### src/rtl/cfg_space_arbiter_if.sv
// cfg_space_arbiter_if: bundles the two requester ports and the shared
// config-space port seen by cfg_space_arbiter.
// master = requesters plus config-space side (drives requests and read data),
// slave  = the arbiter itself.
interface cfg_space_arbiter_if #(
    parameter int ADDR_W = 8,
    parameter int DATA_W = 32
);
    logic              req0_valid;
    logic              req0_write;
    logic [ADDR_W-1:0] req0_addr;
    logic [DATA_W-1:0] req0_wdata;
    logic              req0_ready;
    logic              req0_done;
    logic [DATA_W-1:0] req0_rdata;

    logic              req1_valid;
    logic              req1_write;
    logic [ADDR_W-1:0] req1_addr;
    logic [DATA_W-1:0] req1_wdata;
    logic              req1_ready;
    logic              req1_done;
    logic [DATA_W-1:0] req1_rdata;

    logic              c_read;
    logic              c_write;
    logic [ADDR_W-1:0] c_address;
    logic [DATA_W-1:0] c_data_in;
    logic [DATA_W-1:0] c_data_out;

    logic              busy;
    logic              grant_id;

    modport master (
        output req0_valid, req0_write, req0_addr, req0_wdata,
        output req1_valid, req1_write, req1_addr, req1_wdata,
        output c_data_out,
        input  req0_ready, req0_done, req0_rdata,
        input  req1_ready, req1_done, req1_rdata,
        input  c_read, c_write, c_address, c_data_in,
        input  busy, grant_id
    );

    modport slave (
        input  req0_valid, req0_write, req0_addr, req0_wdata,
        input  req1_valid, req1_write, req1_addr, req1_wdata,
        input  c_data_out,
        output req0_ready, req0_done, req0_rdata,
        output req1_ready, req1_done, req1_rdata,
        output c_read, c_write, c_address, c_data_in,
        output busy, grant_id
    );
endinterface

### src/rtl/cfg_space_arbiter.sv
// cfg_space_arbiter: shares one config-space port between the sideband
// register handler (req0) and the lane-training FSM (req1). One access is
// issued per grant; reads wait RD_LAT cycles before data returns.
// Build option: define CFG_ARB_FIXED_PRIO_EN for strict priority (req0 wins
// ties); otherwise ties are resolved round-robin.
module cfg_space_arbiter #(
    parameter int ADDR_W = 8,
    parameter int DATA_W = 32,
    parameter int RD_LAT = 1
) (
    input logic                local_clk,
    input logic                rst,
    cfg_space_arbiter_if.slave bus
);
    localparam logic [3:0] LAT_LAST = 4'(RD_LAT - 1);

    typedef enum logic [1:0] {IDLE, ISSUE, WAIT, DONE} state_t;

    state_t            state;
    logic              last_grant;
    logic              cur_write;
    logic [3:0]        lat_cnt;
    logic              winner;
    logic              accept;
    logic              sel_write;
    logic [ADDR_W-1:0] sel_addr;
    logic [DATA_W-1:0] sel_wdata;

    // Choose the requester to serve and mux its request fields; accept is
    // gated by rst so ready is low while reset is held.
    always_comb begin
        winner = 1'b0;
`ifdef CFG_ARB_FIXED_PRIO_EN
        winner = ~bus.req0_valid;
`else
        if (bus.req0_valid && bus.req1_valid)
            winner = ~last_grant;
        else
            winner = ~bus.req0_valid;
`endif
        accept    = rst && (state == IDLE) && (bus.req0_valid || bus.req1_valid);
        sel_write = winner ? bus.req1_write : bus.req0_write;
        sel_addr  = winner ? bus.req1_addr  : bus.req0_addr;
        sel_wdata = winner ? bus.req1_wdata : bus.req0_wdata;
    end

    assign bus.req0_ready = accept & ~winner;
    assign bus.req1_ready = accept &  winner;
    assign bus.busy       = (state != IDLE);

    // Access sequencer: latch on accept, strobe once in ISSUE, count out the
    // read latency in WAIT, pulse done to the granted requester in DONE.
    always_ff @(posedge local_clk or negedge rst) begin
        if (!rst) begin
            state          <= IDLE;
            last_grant     <= 1'b1;
            cur_write      <= 1'b0;
            lat_cnt        <= '0;
            bus.c_read     <= 1'b0;
            bus.c_write    <= 1'b0;
            bus.c_address  <= '0;
            bus.c_data_in  <= '0;
            bus.grant_id   <= 1'b0;
            bus.req0_done  <= 1'b0;
            bus.req1_done  <= 1'b0;
            bus.req0_rdata <= '0;
            bus.req1_rdata <= '0;
        end else begin
            bus.req0_done <= 1'b0;
            bus.req1_done <= 1'b0;
            case (state)
                IDLE: begin
                    if (accept) begin
                        cur_write     <= sel_write;
                        bus.c_write   <= sel_write;
                        bus.c_read    <= ~sel_write;
                        bus.c_address <= sel_addr;
                        bus.c_data_in <= sel_wdata;
                        bus.grant_id  <= winner;
                        last_grant    <= winner;
                        state         <= ISSUE;
                    end
                end
                ISSUE: begin
                    bus.c_read  <= 1'b0;
                    bus.c_write <= 1'b0;
                    lat_cnt     <= '0;
                    if (cur_write) begin
                        state <= DONE;
                        if (bus.grant_id) bus.req1_done <= 1'b1;
                        else              bus.req0_done <= 1'b1;
                    end else begin
                        state <= WAIT;
                    end
                end
                WAIT: begin
                    if (lat_cnt == LAT_LAST) begin
                        lat_cnt <= '0;
                        state   <= DONE;
                        if (bus.grant_id) begin
                            bus.req1_rdata <= bus.c_data_out;
                            bus.req1_done  <= 1'b1;
                        end else begin
                            bus.req0_rdata <= bus.c_data_out;
                            bus.req0_done  <= 1'b1;
                        end
                    end else begin
                        lat_cnt <= lat_cnt + 4'd1;
                    end
                end
                DONE: begin
                    state <= IDLE;
                end
                default: begin
                    state <= IDLE;
                end
            endcase
        end
    end
endmodule

### src/flat_wrapper.sv
// flat-port wrapper written by rule: the top's interface ports become plain ports
module cfg_space_arbiter_flat 
#(
    parameter int ADDR_W = 8,
    parameter int DATA_W = 32,
    parameter int RD_LAT = 1
)
  (local_clk, rst, bus_req0_valid, bus_req0_write, bus_req0_addr, bus_req0_wdata, bus_req1_valid, bus_req1_write, bus_req1_addr, bus_req1_wdata, bus_c_data_out, bus_req0_ready, bus_req0_done, bus_req0_rdata, bus_req1_ready, bus_req1_done, bus_req1_rdata, bus_c_read, bus_c_write, bus_c_address, bus_c_data_in, bus_busy, bus_grant_id);
  cfg_space_arbiter_if #(.ADDR_W(ADDR_W), .DATA_W(DATA_W)) bus_i ();
  input logic local_clk;
  input logic rst;
  input wire logic [$bits(bus_i.req0_valid)-1:0] bus_req0_valid;
  input wire logic [$bits(bus_i.req0_write)-1:0] bus_req0_write;
  input wire logic [$bits(bus_i.req0_addr)-1:0] bus_req0_addr;
  input wire logic [$bits(bus_i.req0_wdata)-1:0] bus_req0_wdata;
  input wire logic [$bits(bus_i.req1_valid)-1:0] bus_req1_valid;
  input wire logic [$bits(bus_i.req1_write)-1:0] bus_req1_write;
  input wire logic [$bits(bus_i.req1_addr)-1:0] bus_req1_addr;
  input wire logic [$bits(bus_i.req1_wdata)-1:0] bus_req1_wdata;
  input wire logic [$bits(bus_i.c_data_out)-1:0] bus_c_data_out;
  output wire logic [$bits(bus_i.req0_ready)-1:0] bus_req0_ready;
  output wire logic [$bits(bus_i.req0_done)-1:0] bus_req0_done;
  output wire logic [$bits(bus_i.req0_rdata)-1:0] bus_req0_rdata;
  output wire logic [$bits(bus_i.req1_ready)-1:0] bus_req1_ready;
  output wire logic [$bits(bus_i.req1_done)-1:0] bus_req1_done;
  output wire logic [$bits(bus_i.req1_rdata)-1:0] bus_req1_rdata;
  output wire logic [$bits(bus_i.c_read)-1:0] bus_c_read;
  output wire logic [$bits(bus_i.c_write)-1:0] bus_c_write;
  output wire logic [$bits(bus_i.c_address)-1:0] bus_c_address;
  output wire logic [$bits(bus_i.c_data_in)-1:0] bus_c_data_in;
  output wire logic [$bits(bus_i.busy)-1:0] bus_busy;
  output wire logic [$bits(bus_i.grant_id)-1:0] bus_grant_id;
  assign bus_i.req0_valid = bus_req0_valid;
  assign bus_i.req0_write = bus_req0_write;
  assign bus_i.req0_addr = bus_req0_addr;
  assign bus_i.req0_wdata = bus_req0_wdata;
  assign bus_i.req1_valid = bus_req1_valid;
  assign bus_i.req1_write = bus_req1_write;
  assign bus_i.req1_addr = bus_req1_addr;
  assign bus_i.req1_wdata = bus_req1_wdata;
  assign bus_i.c_data_out = bus_c_data_out;
  assign bus_req0_ready = bus_i.req0_ready;
  assign bus_req0_done = bus_i.req0_done;
  assign bus_req0_rdata = bus_i.req0_rdata;
  assign bus_req1_ready = bus_i.req1_ready;
  assign bus_req1_done = bus_i.req1_done;
  assign bus_req1_rdata = bus_i.req1_rdata;
  assign bus_c_read = bus_i.c_read;
  assign bus_c_write = bus_i.c_write;
  assign bus_c_address = bus_i.c_address;
  assign bus_c_data_in = bus_i.c_data_in;
  assign bus_busy = bus_i.busy;
  assign bus_grant_id = bus_i.grant_id;
  cfg_space_arbiter #(.ADDR_W(ADDR_W), .DATA_W(DATA_W), .RD_LAT(RD_LAT)) u_core (.local_clk(local_clk), .rst(rst), .bus(bus_i));
endmodule
### config.mk
export PLATFORM = ihp-sg13g2
export DESIGN_NAME = cfg_space_arbiter_flat
export DESIGN_NICKNAME = d
export VERILOG_FILES = /design/src/rtl/cfg_space_arbiter_if.sv /design/src/rtl/cfg_space_arbiter.sv /design/src/flat_wrapper.sv
export SDC_FILE = /design/constraint.sdc
export NUM_CORES = 1
export LEC_CHECK = 0
export BUFFER_PORTS_ARGS = -buffer_cell sg13g2_buf_2
export CAP_MARGIN = 20
export CORE_MARGIN = 22
export CORE_UTILIZATION = 48
export CTS_CLUSTER_DIAMETER = 30
export DETAILED_ROUTE_END_ITERATION = 12
export GPL_TIMING_DRIVEN = 0
export PLACE_DENSITY = 0.92
export SKIP_LAST_GASP = 1
export SYNTH_ARGS = -nofsm -noshare
export SYNTH_HDL_FRONTEND = slang
export SYNTH_SLANG_ARGS = --single-unit
### constraint.sdc
create_clock -name local_clk -period 1.12 [get_ports local_clk]
set_input_delay 0.112 -clock local_clk [delete_from_list [all_inputs] [get_ports local_clk]]
set_output_delay 0.112 -clock local_clk [all_outputs]
set_load 0.02 [all_outputs]
==> results of run 1 <==
-- layer usage --
metal	global-route usage, %	routed length (um)
Metal4	2.95	4100
Metal5	0	41
Metal2	35.8	17400
Metal3	18.5	13900
-- cell type report --
type,instances,area (um2)
clock inverter,11,59.9
buffer,22,611
clock buffer,49,856
fill,503,2720
sequential,117,5740
timing repair buffer,421,5120
inverter,45,250
multi-input combinational,194,2490
-- cell usage after synthesis, drive strengths merged --
library cell    n  area [um2]
dfrbpq        117        5730
mux2           67        1220
o21ai          48         435
inv            45         247
a22oi          40         434
buf            23         314
a21oi           5        45.4
nand2           5        39.9
a21o            4        50.8
nand2b          4        36.3
nand3           4        36.3
and2            3        27.2
nor2            3        29.0
nor2b           3        27.2
and4            2        29.0
nor3            2        18.1
nand4           1        10.9
nor4            1        21.8
or2             1        9.07
xor2            1        14.5
-- worst max-delay path, stage by stage, from the launching register on --
cell and delay, ns:
sg13g2_dfrbpq_2 0.21, sg13g2_buf_16 0.08, sg13g2_nor2_2 0.08, sg13g2_and4_1 0.18, sg13g2_buf_8 0.09, sg13g2_buf_16 0.07, sg13g2_buf_16 0.06, sg13g2_buf_16 0.06
-- what timing repair did --
| item | CTS | global route |
|---|---|---|
| setup endpoints to repair | 95 | 100 |
| cloned | 0 | 0 |
| setup buffers | 22 | 27 |
| pin swaps | 5 | 28 |
| gates resized for setup | 57 | 60 |
| hold buffers | 114 | 0 |
| endpoints found under the hold margin | 106 | 0 |
-- stage by stage --
| step | setup TNS (ns) | hold slack [ns] | setup slack, ns | utilization [%] |
|---|---|---|---|---|
| 2_1_floorplan | 0 | 0.209 | 0.100 | - |
| 3_3_place_gp | -124.47 | 0.285 | -1.23 | 60.8 |
| 3_5_place_dp | -37.94 | 0.290 | -0.664 | 62.3 |
| 4_1_cts | -3.97 | 0.0335 | -0.244 | 81.0 |
| 5_1_grt | -16.74 | 0.0389 | -0.335 | 84.7 |
| 6_report | -9.15 | 0.0670 | -0.249 | 84.7 |
-- where the power goes --
group,switching (W),internal [W]
Clock,0.00145,0.00215
Sequential,0.000871,0.00841
Combinational,0.00354,0.00360
Total,0.00586,0.0142
-- flip-flops by register name (all words and copies together), names as in the netlist --
register and count:
u_core.bus.req0_done 1, u_core.bus.c_write 1, u_core.lat_cnt 4, u_core.last_grant 1, u_core.bus.req0_rdata 32, u_core.cur_write 1
u_core.bus.req1_rdata 32, u_core.bus.grant_id 1, u_core.bus.req1_done 1, u_core.bus.c_address 8, u_core.bus.c_read 1, u_core.bus.c_data_in 32
u_core.state 2
-- worst max-delay path by stage --
stage	startpoint	end	slack (ns)
2_1_floorplan	u_core.lat_cnt[1]	u_core.bus.req0_rdata[10]	0.10
3_3_place_gp	rst	u_core.bus.c_data_in[0]	-1.23
3_5_place_dp	rst	u_core.bus.c_data_in[8]	-0.66
4_1_cts	u_core.state[1]	bus_req0_ready	-0.24
5_1_grt	u_core.state[1]	bus_req0_ready	-0.33
6_report	u_core.state[1]	bus_req0_ready	-0.25
-- placed cells by master, fill, tap and decap left out, drive strengths merged --
cell,synthesis,layout
dfrbpq,117,117
dlygate4sd3,0,114
a22oi,40,40
nor4,1,1
or2,1,1
mux2,67,67
nand4,1,1
nor2b,3,3
and2,3,3
nand2,5,5
inv,45,56
nor2,3,3
nor3,2,2
xor2,1,1
buf,23,378
and4,2,2
nand2b,4,4
a21oi,5,5
a21o,4,4
nand3,4,4
o21ai,48,48
-- cell families (layout without fill, tap and decap cells) --
group           count (synthesis)  in the layout  share of synthesized area (%)
mux                            67             67                           13.9
compound gates                 97             97                           11.0
simple gates                   29             29                           3.25
xor+xnor                        1              1                          0.165
buf+inv                        68            548                           6.39
flops                         117            117                           65.3
==> reports/results.ini, run 1 <==
[global_routing]
grt_util_all_layers_pct=13.7
first_global_vias=5343
first_pass_grt_wire_length_um=46500
grt_remaining_overflow=0
largest_net_degree_at_the_start_of_global_routing=17
grt_antenna_before_repair=0

[final_layout]
finish.net_count=968
flow.area_growth_from_synthesis_pct=72.3
antenna_diode_count=0
final_layout_size_suffix_gt1_share_pct=40.2
stdcell_count=859
stdcell_area_um2=15100

[clock_tree]
ctsLongestPathBuffers=3
tritoncts_num_sinks=117
clk-insertion-delay-late_ns=0.44
cts_root_buf=sg13g2_buf_4
clkTransAtPathRegs_ns=0.04
tritoncts_clock_tree=built
cts.htree.levels=5
cts_buffers=49

[worst_setup_path]
timing.rr.start=u_core.state[1]
critical_path.endpoint_type=primary output
criticalPathCategory=reg2out
ff2ff_setup_slack_ns=-0.22
crit_path_start_kind=flip-flop
required_ns=1.01
timing.reg2reg.worst_path_depth=11
critPathArrivalTime_ns=1.26
reg2reg_to=u_core.bus.c_data_in[12]
cp_max_fo=4

[floorplan]
core_area_um2=17800
ios=230
die_area_um2=32100
fp.dieH_um=179
placementRows=35
horizontal_extent_of_the_die_um=179
nWellTaps=0
floorplan.initialDensity_pct=49.2

[detailed_routing]
wl_per_cell_um=41.2
dr.pass1.iters=5
finalWirelength_um=35400
route.detailed.drc=0
via_count=5619
route.detailed.vias_per_inst=6.54
drt_first_iter_violations=453
route.antenna.remaining_nets=0

[job]
max_cap_viol_count=0

[logic_synthesis]
syn-mean-instance-area_um2=23.2
synthesized_instance_count=379
ys.warnings.count=1
mappedNetlistArea_um2=8780
ys_ff_latch=117
netlist-cell-type-count=27
syn-num-nets=497
synth_sequential_area_ratio_pct=65.3

[timing]
final_min_period_over_clock_period_pct=122
final_max_slew_viol_count=0
max-slew-margin-rel_pct=88.9
finalWorstPathRequiredPeriod_ns=1.37
final_critical_path_setup_slack_ns=-0.249
worst_pin_slew_ns=0.278
drv_fanout=1
setup_viol_count_final=95
timing_hold_violations_final=0
maxClockFrequency_ghz=0.730
unrepaired_setup_endpoints_after_global_routing=true
fin_worst_skew_ns=0.0201

[placed_design]
place.gp.congestion=0.632
dpl.hpwl_um=19000
io_buffers=229
place_area_um2=11100
place_inst=645

[power_and_ir_drop]
power_density_nw_per_um2=1320
max-vdd-ir-drop_mv=11.6
power.static_leakage_nw=368
post-layout-total-power_w=0.0200

[status]
run_status=finished with violations
failing_checks=fanout limit, setup timing

[worst_hold_path]
worstHoldPathType=in2reg
hold_path.startpoint=bus_req0_valid
min_path_cells=4
min_delay_worst_endpoint=u_core.bus.c_read

(Power assumes the default switching activity.)
==> inputs of run 2 (changes only) <==
--- a/config.mk
+++ b/config.mk
@@ -7,7 +7,7 @@
 export LEC_CHECK = 0
 export BUFFER_PORTS_ARGS = -buffer_cell sg13g2_buf_2
 export CAP_MARGIN = 20
-export CORE_MARGIN = 22
+export CORE_ASPECT_RATIO = 0.7
 export CORE_UTILIZATION = 48
 export CTS_CLUSTER_DIAMETER = 30
 export DETAILED_ROUTE_END_ITERATION = 12
==> run 2 against run 1 <==
Largest power group unchanged. Critical path depth is 2 higher. Worst hold slack worse by 0.039 ns. Sequential cell count stayed put. The run still ends with fanout limit, setup timing unresolved. Clock-buffer cell count unchanged. Combinational power rose by 8.7%. Global-route usage rose by 0.86 points.
==> reports/results.ini, run 2 (synthesis gave the netlist of run 1 again) <==
[worst_setup_path]
cp-startpoint=u_core.state[1]
cp_max_fo=8
critPathArrivalTime_ns=1.48
critical_path.cell_chain=nor2_2, buf_1, buf_2, nand3_1, inv_2, buf_2, buf_8, buf_16, o21ai_1
cell_with_the_largest_stage_delay_on_the_worst_path=sg13g2_dfrbpq_2
timing.rr.start=u_core.state[1]
critical_path.endpoint_type=flip-flop
path_delay_family=buffers and inverters
crit_path_start_kind=flip-flop
required_ns=1.34
critical_path_buf_inv_count=6
critPathMaxStageDelay_ns=0.20
criticalPathCategory=reg2reg
crit_path_frequent_cell=sg13g2_buf_2

[final_layout]
layout.cells.most_common=sg13g2_buf_2
final_layout_size_suffix_gt1_share_pct=41.9
antenna_diode_count=0
stdcell_count=860
flow.area_growth_from_synthesis_pct=84.2
largest_registers=u_core.bus.c_data_in x32, u_core.bus.req0_rdata x32, u_core.bus.req1_rdata x32
mostFrequentLayoutCells=236 x sg13g2_buf_2, 110 x sg13g2_dlygate4sd3_1, 110 x sg13g2_dfrbpq_1, 65 x sg13g2_mux2_1, 60 x sg13g2_buf_8
finish.net_count=969

[power_and_ir_drop]
power_density_nw_per_um2=1450
switching_power_w=0.00674
power.static_leakage_nw=349
share_clk_of_total_power_pct=26.6
pwr-share-comb_pct=33.2
share_seq_of_total_power_pct=40.2
post-layout-total-power_w=0.0234
power_switching_share_pct=28.8
cellInternalPower_w=0.0166
max-vdd-ir-drop_mv=18.3

[timing]
final_critical_path_setup_slack_ns=-0.141
final_min_period_over_clock_period_pct=113
max-slew-margin-rel_pct=88.6
maxClockFrequency_ghz=0.793
finalWorstPathRequiredPeriod_ns=1.26
unrepaired_setup_endpoints_after_global_routing=true
fin_worst_skew_ns=0.00937
final_max_slew_viol_count=0
drv_fanout=1
final.hold.worst_slack_ns=0.0277
setup_viol_count_final=97
timing_hold_violations_final=0
worst_pin_slew_ns=0.287

[floorplan]
horizontal_extent_of_the_die_um=197
core_area_um2=17700
fp.dieH_um=148
floorplan.initialDensity_pct=49.7
die_area_um2=29100
nWellTaps=0
placementRows=29
ios=230

[detailed_routing]
route.detailed.vias_per_inst=6.92
metal3_routed_wl_um=13700
drt_first_iter_violations=656
wl_on_metal2_um=19000
via_count=5949
route.antenna.remaining_nets=0
dr.pass1.iters=7
route.detailed.drc=0
wl_per_cell_um=44.7
route.metal4.wl_um=5650
finalWirelength_um=38400

[global_routing]
first_pass_grt_wire_length_um=46200
grt_antenna_before_repair=0
largest_net_degree_at_the_start_of_global_routing=17
first_global_vias=5357
grt_remaining_overflow=0
grt_util_all_layers_pct=14.6

[clock_tree]
ctsLongestPathBuffers=3
clkTransAtPathRegs_ns=0.03
cts_root_buf=sg13g2_buf_8
tritoncts_num_sinks=117
tritoncts_clock_tree=built
cts_buffers=49
cts.htree.levels=5
clk-insertion-delay-late_ns=0.37

[placed_design]
io_buffers=229
preCtsSetupSlack_ns=-0.528
place.gp.congestion=0.592
place_inst=649
dpl.hpwl_um=19000

[job]
max_cap_viol_count=0

[status]
failing_checks=fanout limit, setup timing
run_status=finished with violations

[worst_hold_path]
worstHoldPathType=in2async

-- run 2: cell count changes in the layout (fill, tap and decap cells not counted), sizes merged --
cell | before | now
buf | 378 | 383
dlygate4sd3 | 114 | 110
-- run 2: worst paths after layout --
check,cells after the start,to,slack (ns)
hold / removal,1,u_core.state[0],0.03
setup / recovery,9,u_core.bus.c_address[3],-0.14
min in group local_clk,3,u_core.bus.c_read,0.04
hold reg to reg,2,u_core.bus.c_data_in[30],0.30
setup reg to reg,9,u_core.bus.c_address[3],-0.14
max in group asynchronous,4,u_core.bus.c_address[2],0.31
-- run 2: what timing repair did --
action / in CTS / in global routing
pin swaps: 10 / 26
setup buffers: 25 / 25
hold buffers: 110 / 0
gates resized for setup: 73 / 71
setup endpoints to repair: 108 / 103
hold endpoints to repair: 104 / 0
-- run 2: layout make-up --
class                      count  area, um2
timing repair buffer         424       5480
sequential                   117       5740
clock buffer                  49       1500
buffer                        20        640
fill                         321       1510
clock inverter                11       59.9
multi-input combinational    194       2490
inverter                      45        249
-- run 2: worst reg2reg max path: stages (launching register included) --
cell and delay, ns:
sg13g2_dfrbpq_2 0.20, sg13g2_nor2_2 0.07, sg13g2_buf_1 0.09, sg13g2_buf_2 0.08, sg13g2_nand3_1 0.14, sg13g2_inv_2 0.15
sg13g2_buf_2 0.12, sg13g2_buf_8 0.08, sg13g2_buf_16 0.08, sg13g2_o21ai_1 0.11
-- run 2: metal layers --
layer / share of wire, % / GRT usage [%]
Metal5: 0.21 / 0
Metal4: 15 / 3.51
Metal3: 36 / 17.3
Metal2: 49 / 41.1
-- run 2: power groups by stage --
stage | clock network (W) | registers [W] | logic (W)
floorplan | 0 | 0.0101 | 0.00217
global placement | 0 | 0.00906 | 0.00535
detailed placement | 0 | 0.00916 | 0.00566
CTS | 0.00597 | 0.00917 | 0.00647
global route | 0.00639 | 0.00950 | 0.00807
finish | 0.00623 | 0.00941 | 0.00775
-- run 2: per-stage QoR --
stage / setup TNS, ns / instance area, um2 / utilization, %
detailed placement: -42.72 / 11200 / 63.1
floorplan: 0 / 8780 / -
global route: -12.18 / 16200 / 91.5
global placement: -126.08 / 10900 / 61.4
finish: -6.95 / 16200 / 91.5
CTS: -1.13 / 15300 / 86.3
==> inputs of run 3 (changes only) <==
--- a/config.mk
+++ b/config.mk
@@ -8,11 +8,11 @@
 export BUFFER_PORTS_ARGS = -buffer_cell sg13g2_buf_2
 export CAP_MARGIN = 20
 export CORE_ASPECT_RATIO = 0.7
-export CORE_UTILIZATION = 48
+export CORE_UTILIZATION = 30
 export CTS_CLUSTER_DIAMETER = 30
 export DETAILED_ROUTE_END_ITERATION = 12
 export GPL_TIMING_DRIVEN = 0
-export PLACE_DENSITY = 0.92
+export PLACE_DENSITY = 0.65
 export SKIP_LAST_GASP = 1
 export SYNTH_ARGS = -nofsm -noshare
 export SYNTH_HDL_FRONTEND = slang
==> run 3 against run 2 <==
The run still ends with fanout limit, setup timing unresolved. Global-route usage down 6.0 points. Core utilization is 35 points lower. Power decreased by 4.0%. Sequential cell count stayed put. Clock-buffer cell count is the same. Sequential power down 2.9%. Worst hold slack got worse by 0.0048 ns. Register-to-register slack gained 0.03 ns. Maximum frequency rose by 1.2%. Clock skew fell by 0.0022 ns. Wire length down 25%. Setup slack better by 0.015 ns. Critical endpoint is now bus_req1_ready.
==> reports/results.ini, run 3 (synthesis gave the netlist of run 1 again) <==
[status]
run_status=finished with violations
failing_checks=fanout limit, setup timing

[detailed_routing]
wl_on_metal2_um=16000
finalWirelength_um=28800
route.antenna.remaining_nets=0
drt_first_iter_violations=320
route.detailed.drc=0
via_count=4873
metal3_routed_wl_um=11300
route.detailed.vias_per_inst=5.71
dr.pass1.iters=5
route.metal4.wl_um=1540
wl_per_cell_um=33.8

[power_and_ir_drop]
max-vdd-ir-drop_mv=17.1
power.static_leakage_nw=986
post-layout-total-power_w=0.0225
power_density_nw_per_um2=1390

[worst_hold_path]
min_path_cells=3
min_delay_worst_endpoint=u_core.bus.c_read
worstHoldPathType=in2reg
hold_path.startpoint=bus_req1_write

[timing]
maxClockFrequency_ghz=0.802
setup_total_negative_slack_ns=-3.25
fin_worst_skew_ns=0.00717
final_max_slew_viol_count=0
final_critical_path_setup_slack_ns=-0.126
timing_hold_violations_final=0
max-slew-margin-rel_pct=90.3
final.hold.worst_slack_ns=0.0229
finalWorstPathRequiredPeriod_ns=1.25
drv_fanout=1
unrepaired_setup_endpoints_after_global_routing=true
final_min_period_over_clock_period_pct=111
worst_pin_slew_ns=0.244
setup_viol_count_final=77

[worst_setup_path]
critical_path_buf_inv_count=4
critical_path.endpoint_type=primary output
cp_max_fo=3
critPathMaxStageDelay_ns=0.20
reg2reg_to=u_core.cur_write
required_ns=1.01
critical_path.cell_chain=nor2_2, buf_2, and4_1, buf_8, buf_16, buf_16
cell_with_the_largest_stage_delay_on_the_worst_path=sg13g2_dfrbpq_2
ff2ff_setup_slack_ns=-0.11
path_delay_family=buffers and inverters
crit_path_frequent_cell=sg13g2_buf_16
critPathArrivalTime_ns=1.13
crit_path_start_kind=flip-flop
timing.reg2reg.worst_path_depth=9
timing.rr.start=u_core.state[0]
criticalPathCategory=reg2out

[placed_design]
dpl.hpwl_um=19300
place_area_um2=11200
place.gp.congestion=0.567
io_buffers=229

[global_routing]
largest_net_degree_at_the_start_of_global_routing=17
grt_remaining_overflow=0
first_global_vias=5097
grt_antenna_before_repair=0
grt_util_all_layers_pct=8.57
first_pass_grt_wire_length_um=40600

[floorplan]
placementRows=37
ios=230
horizontal_extent_of_the_die_um=239
floorplan.initialDensity_pct=30.8
die_area_um2=42600
core_area_um2=28500
nWellTaps=0
fp.dieH_um=178

[job]
max_cap_viol_count=0

[final_layout]
antenna_diode_count=0
finish.net_count=963
mostFrequentLayoutCells=235 x sg13g2_buf_2, 113 x sg13g2_dlygate4sd3_1, 112 x sg13g2_dfrbpq_1, 65 x sg13g2_mux2_1, 56 x sg13g2_buf_8
layout.cells.most_common=sg13g2_buf_2
stdcell_area_um2=16100
final_layout_size_suffix_gt1_share_pct=41.2
flow.area_growth_from_synthesis_pct=83.5
largest_registers=u_core.bus.c_data_in x32, u_core.bus.req0_rdata x32, u_core.bus.req1_rdata x32

[clock_tree]
clk-insertion-delay-late_ns=0.36
cts.htree.levels=5
tritoncts_clock_tree=built
tritoncts_num_sinks=117
clkTransAtPathRegs_ns=0.02
cts_root_buf=sg13g2_buf_8
ctsLongestPathBuffers=3
cts_buffers=49

==> run 3: metrics by stage <==
stage	utilization [%]	setup slack, ns	std cells
floorplan	-	0.100	379
global placement	38.0	-1.38	608
detailed placement	39.1	-0.720	650
CTS	53.6	-0.165	842
global route	56.5	-0.240	854
finish	56.5	-0.126	854
==> run 3: routing by layer <==
metal	up-vias	part of all wire, %	global-route usage, %
Metal2	2332	56	22.9
Metal4	0	5.3	0.402
Metal5	-	0	0
Metal3	169	39	12.3
Metal1	2372	-	-
==> run 3: final cells by class <==
class                           count  area [um2]
Clock inverter                     11        59.9
Sequential cell                   117        5740
Fill cell                        1372       12400
Inverter                           45         252
Timing Repair Buffer              419        5440
Clock buffer                       49        1500
Buffer                             19         626
Multi-Input combinational cell    194        2490
==> run 3: worst reg2reg max path, delay by kind of cell, from the launching register on <==
kind	cells	stage delay (ns)
multiplexers	1	0.14
buffers and inverters	6	0.53
flip-flops	1	0.20
AND/OR/NAND/NOR	2	0.23
==> run 3: worst max-delay path by stage <==
stage / start / endpoint / slack, ns / depth (start not counted)
after CTS: u_core.state[1] / bus_req0_ready / -0.17 / 7
after global routing: u_core.state[1] / bus_req1_ready / -0.24 / 6
after floorplan: u_core.lat_cnt[1] / u_core.bus.req0_rdata[10] / 0.10 / 5
final: u_core.state[0] / bus_req1_ready / -0.13 / 6
after global placement: rst / u_core.bus.c_address[6] / -1.38 / 5
after detailed placement: rst / u_core.bus.c_data_in[31] / -0.72 / 10
==> run 3: repair_timing <==
action                                  4_1_cts  5_1_grt
setup buffers                                22       15
hold endpoints to repair                    104        1
endpoints found under the setup margin      109      109
hold buffers                                112        1
pin swaps                                     9       13
resized for setup                            81       58
==> run 3: where the power goes <==
group | internal, W | total (W) | switching [W]
Clock | 0.00425 | 0.00597 | 0.00172
Combinational | 0.00403 | 0.00734 | 0.00331
Sequential | 0.00844 | 0.00914 | 0.000698
